===== config.mk =====
export PLATFORM = ihp-sg13g2
export DESIGN_NAME = clk_en_sched_flat
export DESIGN_NICKNAME = d
export VERILOG_FILES = /design/src/rtl/clk_en_pkg.sv /design/src/rtl/clk_en_sched_if.sv /design/src/rtl/clk_en_ch.sv /design/src/rtl/clk_en_sched.sv /design/src/flat_wrapper.sv
export SDC_FILE = /design/constraint.sdc
export NUM_CORES = 1
export LEC_CHECK = 0
export BUFFER_PORTS_ARGS = -buffer_cell sg13g2_buf_1
export CAP_MARGIN = 20
export CORE_AREA = 18 18 215 218
export DETAILED_ROUTE_END_ITERATION = 10
export DIE_AREA = 0 0 233 236
export HOLD_SLACK_MARGIN = 0.1
export PLACE_DENSITY = 0.79
export SYNTH_ARGS = -nofsm -noshare
export SYNTH_HDL_FRONTEND = slang
export SYNTH_SLANG_ARGS = --single-unit

===== constraint.sdc =====
create_clock -name clk50 -period 2.17 [get_ports clk50]
set_input_delay 0.1085 -clock clk50 [delete_from_list [all_inputs] [get_ports clk50]]
set_output_delay 0.1085 -clock clk50 [all_outputs]
set_load 0.01 [all_outputs]

===== src/rtl/clk_en_pkg.sv =====
// -----------------------------------------------------------------------------
// clk_en_pkg
// Shared definitions for the clock-enable scheduler:
//   ch_state_e       per-channel FSM state (OFF, RUN, RUN_PEND)
//   DIV_UART_115200  divisor giving a 115200 baud tick from the 50 MHz clock
//   DIV_1KHZ         divisor giving a 1 kHz tick (display refresh / timer)
//   STAT_W           width of the optional per-channel tick statistics counter
//   ch_idx_w()       channel-select width, never less than 1 bit
// Optional feature macro used by the other files: CLK_EN_SCHED_STAT_EN.
// -----------------------------------------------------------------------------
package clk_en_pkg;

    typedef enum logic [1:0] {
        OFF      = 2'd0,
        RUN      = 2'd1,
        RUN_PEND = 2'd2
    } ch_state_e;

    localparam int unsigned DIV_UART_115200 = 434;
    localparam int unsigned DIV_1KHZ        = 50000;
    localparam int unsigned STAT_W          = 16;

    function automatic int unsigned ch_idx_w(input int unsigned n);
        return (n > 1) ? $clog2(n) : 1;
    endfunction

endpackage


===== src/rtl/clk_en_sched_if.sv =====
// -----------------------------------------------------------------------------
// clk_en_sched_if
// Divisor configuration write port (valid/ready).
//   i_cfg_valid  write request                  (master -> slave)
//   i_cfg_ch     target channel                 (master -> slave)
//   i_cfg_div    divisor, 0 switches channel off (master -> slave)
//   o_cfg_ready  write accepted with valid      (slave -> master)
// Parameters NUM_CH and DIV_W must match the scheduler instance.
// -----------------------------------------------------------------------------
interface clk_en_sched_if
    import clk_en_pkg::*;
#(
    parameter int NUM_CH = 4,
    parameter int DIV_W  = 16
);
    localparam int CH_W = ch_idx_w(NUM_CH);

    logic             i_cfg_valid;
    logic             o_cfg_ready;
    logic [CH_W-1:0]  i_cfg_ch;
    logic [DIV_W-1:0] i_cfg_div;

    modport master (
        output i_cfg_valid, i_cfg_ch, i_cfg_div,
        input  o_cfg_ready
    );

    modport slave (
        input  i_cfg_valid, i_cfg_ch, i_cfg_div,
        output o_cfg_ready
    );

endinterface


===== src/rtl/clk_en_ch.sv =====
// -----------------------------------------------------------------------------
// clk_en_ch
// One tick channel: active divisor, period counter, shadow divisor and FSM.
//   clk50       system clock
//   i_reset     asynchronous active-low reset
//   i_wr        accepted configuration write for this channel
//   i_div       divisor carried by the write
//   i_sync      phase-align pulse (counter restarts at 0)
//   o_tick      one-cycle enable strobe, decoded from flops only
//   o_pending   shadow divisor waiting for the next period boundary
//   o_tick_cnt  saturating tick count (only with CLK_EN_SCHED_STAT_EN)
// -----------------------------------------------------------------------------
module clk_en_ch
    import clk_en_pkg::*;
#(
    parameter int DIV_W = 16
) (
    input  logic              clk50,
    input  logic              i_reset,
    input  logic              i_wr,
    input  logic [DIV_W-1:0]  i_div,
    input  logic              i_sync,
    output logic              o_tick,
    output logic              o_pending
`ifdef CLK_EN_SCHED_STAT_EN
   ,output logic [STAT_W-1:0] o_tick_cnt
`endif
);

    ch_state_e        r_state;
    logic [DIV_W-1:0] r_div;
    logic [DIV_W-1:0] r_cnt;
    logic [DIV_W-1:0] r_shd;

    logic             w_tick;
    logic             w_apply;
    logic [DIV_W-1:0] w_apply_div;
    logic [DIV_W-1:0] w_cnt_nxt;

    // r_div is never 0 outside OFF, so div-1 cannot underflow when it matters.
    assign w_tick    = (r_state != OFF) && (r_cnt == r_div - 1'b1);
    assign w_cnt_nxt = w_tick ? '0 : r_cnt + 1'b1;

    // A new divisor is applied at a period boundary of a pending channel, or
    // at once when sync arrives (a same-cycle write counts as arriving first).
    assign w_apply     = ((r_state == RUN) && i_wr && i_sync) ||
                         ((r_state == RUN_PEND) && (i_sync || w_tick));
    assign w_apply_div = (r_state == RUN_PEND) ? r_shd : i_div;

    // NOTE: state flops use non-blocking assignments so every register samples
    // the pre-edge values of the others, independent of statement order.
    always_ff @(posedge clk50 or negedge i_reset) begin
        if (!i_reset) begin
            r_state <= OFF;
            r_div   <= '0;
            r_cnt   <= '0;
            r_shd   <= '0;
        end else if (w_apply) begin
            r_shd <= '0;
            r_cnt <= '0;
            if (w_apply_div != '0) begin
                r_div   <= w_apply_div;
                r_state <= RUN;
            end else begin
                r_div   <= '0;
                r_state <= OFF;
            end
        end else begin
            case (r_state)
                OFF: begin
                    if (i_wr && (i_div != '0)) begin
                        r_div   <= i_div;
                        r_cnt   <= '0;
                        r_state <= RUN;
                    end
                end
                RUN: begin
                    r_cnt <= i_sync ? '0 : w_cnt_nxt;
                    // A write landing on a tick cycle waits for the next tick.
                    if (i_wr) begin
                        r_shd   <= i_div;
                        r_state <= RUN_PEND;
                    end
                end
                RUN_PEND: r_cnt <= w_cnt_nxt;
                default:  r_state <= OFF;
            endcase
        end
    end

    assign o_tick    = w_tick;
    assign o_pending = (r_state == RUN_PEND);

`ifdef CLK_EN_SCHED_STAT_EN
    logic [STAT_W-1:0] r_tick_cnt;

    always_ff @(posedge clk50 or negedge i_reset) begin
        if (!i_reset) begin
            r_tick_cnt <= '0;
        end else if (i_sync) begin
            r_tick_cnt <= '0;
        end else if (w_tick && (r_tick_cnt != '1)) begin
            r_tick_cnt <= r_tick_cnt + 1'b1;
        end
    end

    assign o_tick_cnt = r_tick_cnt;
`endif

endmodule


===== src/rtl/clk_en_sched.sv =====
// -----------------------------------------------------------------------------
// clk_en_sched
// Programmable clock-enable scheduler: NUM_CH independent one-cycle tick
// strobes derived from clk50, divisors written at run time.
//   clk50       50 MHz system clock
//   i_reset     asynchronous active-low reset
//   cfg         configuration write port (clk_en_sched_if.slave)
//   i_sync      single-cycle pulse, phase-aligns all running channels
//   o_tick      per-channel tick strobes
//   o_pending   per-channel "unapplied divisor held" flags
//   o_tick_cnt  per-channel saturating tick counts (CLK_EN_SCHED_STAT_EN only)
// Optional feature macro: CLK_EN_SCHED_STAT_EN.
// -----------------------------------------------------------------------------
module clk_en_sched
    import clk_en_pkg::*;
#(
    parameter int NUM_CH = 4,
    parameter int DIV_W  = 16
) (
    input  logic                           clk50,
    input  logic                           i_reset,
    clk_en_sched_if.slave                  cfg,
    input  logic                           i_sync,
    output logic [NUM_CH-1:0]              o_tick,
    output logic [NUM_CH-1:0]              o_pending
`ifdef CLK_EN_SCHED_STAT_EN
   ,output logic [NUM_CH-1:0][STAT_W-1:0]  o_tick_cnt
`endif
);

    localparam int CH_W = ch_idx_w(NUM_CH);

    logic [NUM_CH-1:0] w_sel;
    logic [NUM_CH-1:0] w_wr;
    logic              w_accept;

    // An out-of-range channel selects nothing, so it reads as ready and the
    // write is silently dropped.
    assign cfg.o_cfg_ready = ~|(w_sel & o_pending);
    assign w_accept        = cfg.i_cfg_valid && cfg.o_cfg_ready;
    assign w_wr            = w_sel & {NUM_CH{w_accept}};

    for (genvar g = 0; g < NUM_CH; g++) begin : g_ch
        assign w_sel[g] = (cfg.i_cfg_ch == CH_W'(g));

        clk_en_ch #(
            .DIV_W (DIV_W)
        ) u_ch (
            .clk50      (clk50),
            .i_reset    (i_reset),
            .i_wr       (w_wr[g]),
            .i_div      (cfg.i_cfg_div),
            .i_sync     (i_sync),
            .o_tick     (o_tick[g]),
            .o_pending  (o_pending[g])
`ifdef CLK_EN_SCHED_STAT_EN
           ,.o_tick_cnt (o_tick_cnt[g])
`endif
        );
    end

endmodule


===== src/flat_wrapper.sv =====
// flat-port wrapper written by rule: the top's interface ports become plain ports
module clk_en_sched_flat import clk_en_pkg::*;
#(
    parameter int NUM_CH = 4,
    parameter int DIV_W  = 16
)
  (clk50, i_reset, i_sync, o_tick, o_pending, cfg_i_cfg_valid, cfg_i_cfg_ch, cfg_i_cfg_div, cfg_o_cfg_ready);
  clk_en_sched_if #(.NUM_CH(NUM_CH), .DIV_W(DIV_W)) cfg_i ();
  input  logic clk50;
  input  logic i_reset;
  input  logic i_sync;
  output logic [NUM_CH-1:0] o_tick;
  output logic [NUM_CH-1:0] o_pending;
  input wire logic [$bits(cfg_i.i_cfg_valid)-1:0] cfg_i_cfg_valid;
  input wire logic [$bits(cfg_i.i_cfg_ch)-1:0] cfg_i_cfg_ch;
  input wire logic [$bits(cfg_i.i_cfg_div)-1:0] cfg_i_cfg_div;
  output wire logic [$bits(cfg_i.o_cfg_ready)-1:0] cfg_o_cfg_ready;
  assign cfg_i.i_cfg_valid = cfg_i_cfg_valid;
  assign cfg_i.i_cfg_ch = cfg_i_cfg_ch;
  assign cfg_i.i_cfg_div = cfg_i_cfg_div;
  assign cfg_o_cfg_ready = cfg_i.o_cfg_ready;
  clk_en_sched #(.NUM_CH(NUM_CH), .DIV_W(DIV_W)) u_core (.clk50(clk50), .i_reset(i_reset), .cfg(cfg_i), .i_sync(i_sync), .o_tick(o_tick), .o_pending(o_pending));
endmodule

==> metrics <==
status=finished with violations; violated checks=max-fanout violations; clk root buf=buf_8; sum of negative setup slack=0 ps; placer congestion estimate=0.493; Slew headroom=0.832; CP required=2420 ps; hold crit path type=input pin to flop; Starting Density=0.591; Setup crit start=u_core.g_ch[1].u_ch.r_div[0]; critical path startpoint category=flop; largest net degree at the start of global routing=17; Mapped Cells=between 1,000 and 1,500; Worst Setup End Kind=flop; Pwr per Cell Area=552 nW/um2; DIE AREA=55,000 um2; Non-Filler Instances=around 1,500; syn avg cell area=16.2 um2; placed cells=1,440; max cap viols=0; Metal2 Routed Length=roughly 23,000 um; worst reg-to-reg path cell count=10; Slew @ Worst Pin=421 ps; R2R setup slack=between 90 and 100 ps; Synth Flop Type=dfrbpq_1; clock latency on the worst-skew pair=370 ps; Rows=52; DIE WIDTH=233 um; Clk pin slew, worst setup/hold paths=around 30 ps; drt total wl=around 43,000 um; Worst EP arrival=between 2000 and 2500 ps; htree depth=5; pins over their fanout limit=1; Worst Hold Depth=4; Power Total=0.0135 W; Initial DRC Count=854; max-slew violation count=0; Largest stage delay, worst path=310 ps; first-pass GRT wire length=68,400 um; CTS Sinks=200; Netlist Area Pre-Place=22,800 um2; Crit Reg-Reg Endpoint=u_core.g_ch[1].u_ch.r_div[12]; Tmin final=2080 ps; area of the multi-input gates=between 10,000 and 15,000 um2; Die H=236 um; FF+latch area=9800 um2; final-stage net count=1,531; # IOs=31; fin crit share=0.958; Yosys warning count=1; critical-path cell list=or4_1 -> nor4_1 -> xnor2_1 -> o21ai_1 -> and4_1 -> nand2_1 -> inv_1 -> a221oi_1 -> buf_1 -> mux2_1; Clock Skews=7.52 ps; Via Count=10,600; area grow syn2layout=7.65%; CP endpoint=u_core.g_ch[1].u_ch.r_div[12]; n_diodes=0; Fillers=1,867; CORE AREA=approximately 39,000 um2; GRT overflow=0; maximum vdd drop=8.78 mV; Distinct cells, synth=42; port bufs=30; fmax=between 0.4 and 0.5 GHz; drt drc=0; WL Metal4=1980 um; sequential element share of the synthesized area=0.429; CTS tree=done; critical setup path kind=flop to flop; CP max-delay cell=or4_1; global-route total usage across every layer=0.105; Metal3 WL=approximately 18,000 um; initial antenna violation count=0; Crit Path Max Fanout=7; DR pass1 iterations=5; number of well taps=0; # setup viols final=0; #FFs+latches synth=200; Syn Nets=1,433; wire per inst=between 20 and 30 um; vias per cell=approximately 7.0; layout cell share with drive strength beyond 1=0.0647; Clock Tree Buf Depth=3; vias in the first global route=10,200; Detail Placement HPWL=32,000 um; final antenna-violating net count=0; CTS Buf Count=49; final hold vios=0; Leak=1030 nW; R2R Path Start=u_core.g_ch[1].u_ch.r_div[0]
what timing repair did:
item | 4_1_cts | 5_1_grt
gates resized for setup | 1 | 16
pin swaps | 1 | 11
hold buffers | 3 | 0
endpoints found under the setup margin | 17 | 114
hold endpoints to repair | 2 | 0
setup buffers | 1 | 14
power breakdown:
part           internal (W)  total [W]  switching (W)
Sequential          0.00653    0.00738       0.000842
Combinational       0.00146    0.00282        0.00136
Clock               0.00220    0.00335        0.00115
worst max-delay path, delay by kind of cell, from the launching register on:
kind            cells  cell delay [ps]
simple gates        4              740
xor+xnor            1              150
buf+inv             2              300
mux                 1              200
compound gates      2              360
flops               1              210
registers in the layout, indices dropped and copies added, names as in the netlist:
register                  cells
u_core.g_ch.u_ch.r_state      8
u_core.g_ch.u_ch.r_div       64
u_core.g_ch.u_ch.r_shd       64
u_core.g_ch.u_ch.r_cnt       64
cell usage in the layout, fill, tap and decap left out, drive strengths merged, types with 8 or more instances in the layout:
master / n
xnor2: 35
nor3: 29
or4: 8
a21o: 36
a22oi: 28
nor2b: 45
a21oi: 52
nor2: 73
and3: 13
and4: 12
buf: 236
xor2: 15
nor4: 42
nand4: 38
and2: 31
o21ai: 119
inv: 65
mux2: 158
or2: 32
nand2b: 34
dfrbpq: 200
nand3: 55
nand2: 105
nand3b: 38
cell families (layout without fill, tap and decap cells):
kind of cell              count (synthesis)  after routing  share of synthesized area
muxes                                   159            159                      0.128
and+or+nand+nor                         560            560                      0.232
AOI/OAI and AO/OA                       242            242                      0.106
xor gates and xnor gates                 50             50                     0.0318
buffers and inverters                   200            304                     0.0734
DFF                                     200            200                      0.429
routing by layer:
metal   share of wire  track usage  vias up
Metal4          0.046      0.00395       12
Metal3           0.43        0.155      353
Metal2           0.52        0.272     4925
Metal1              -            -     5275
Metal5         0.0039      0.00144        -
worst min path at each step:
stage                                       startpoint                      endpoint  slack (ps)
after floorplan                                i_reset  u_core.g_ch[0].u_ch.r_cnt[0]         210
after global placement    u_core.g_ch[3].u_ch.r_shd[2]  u_core.g_ch[3].u_ch.r_shd[2]         280
after detailed placement  u_core.g_ch[3].u_ch.r_shd[2]  u_core.g_ch[3].u_ch.r_shd[2]         290
after CTS                             cfg_i_cfg_div[2]  u_core.g_ch[3].u_ch.r_div[2]         170
after global routing                   cfg_i_cfg_ch[1]  u_core.g_ch[2].u_ch.r_shd[0]         220
final                                  cfg_i_cfg_ch[1]  u_core.g_ch[2].u_ch.r_shd[0]         230
synthesized netlist by cell type, drive strengths merged (32+ instances only):
library cell  count  area share
dfrbpq          200        0.43
mux2            158        0.13
buf             142       0.059
o21ai           119       0.047
nand2           105       0.034
nor2             73       0.023
inv              57       0.014
nand3            55       0.022
a21oi            52       0.021
nor2b            45       0.018
nor4             42       0.022
nand3b           38       0.021
nand4            38       0.018
a21o             36       0.020
xnor2            35       0.022
nand2b           34       0.014
or2              32       0.013
area by class of cell:
| type | count | area share |
|---|---|---|
| clock buffers | 49 | 0.0612 |
| clock inverters | 8 | 0.00177 |
| inverters | 57 | 0.0127 |
| multi-input cells | 1011 | 0.463 |
| flip-flops and latches | 200 | 0.399 |
| repair buffers | 190 | 0.0620 |
metrics by stage:
| stage | setup WS, ps | hold slack [ps] | util | area (um2) |
|---|---|---|---|---|
| finish | 90.1 | 227 | 0.637 | 24600 |
| global route | -35.0 | 215 | 0.637 | 24600 |
| CTS | 6.37 | 171 | 0.633 | 24400 |
| detailed placement | -22.7 | 287 | 0.591 | 22800 |
| global placement | 89.3 | 282 | 0.591 | 22800 |
| floorplan | 259 | 206 | - | 22800 |
(Power assumes the default switching activity.)
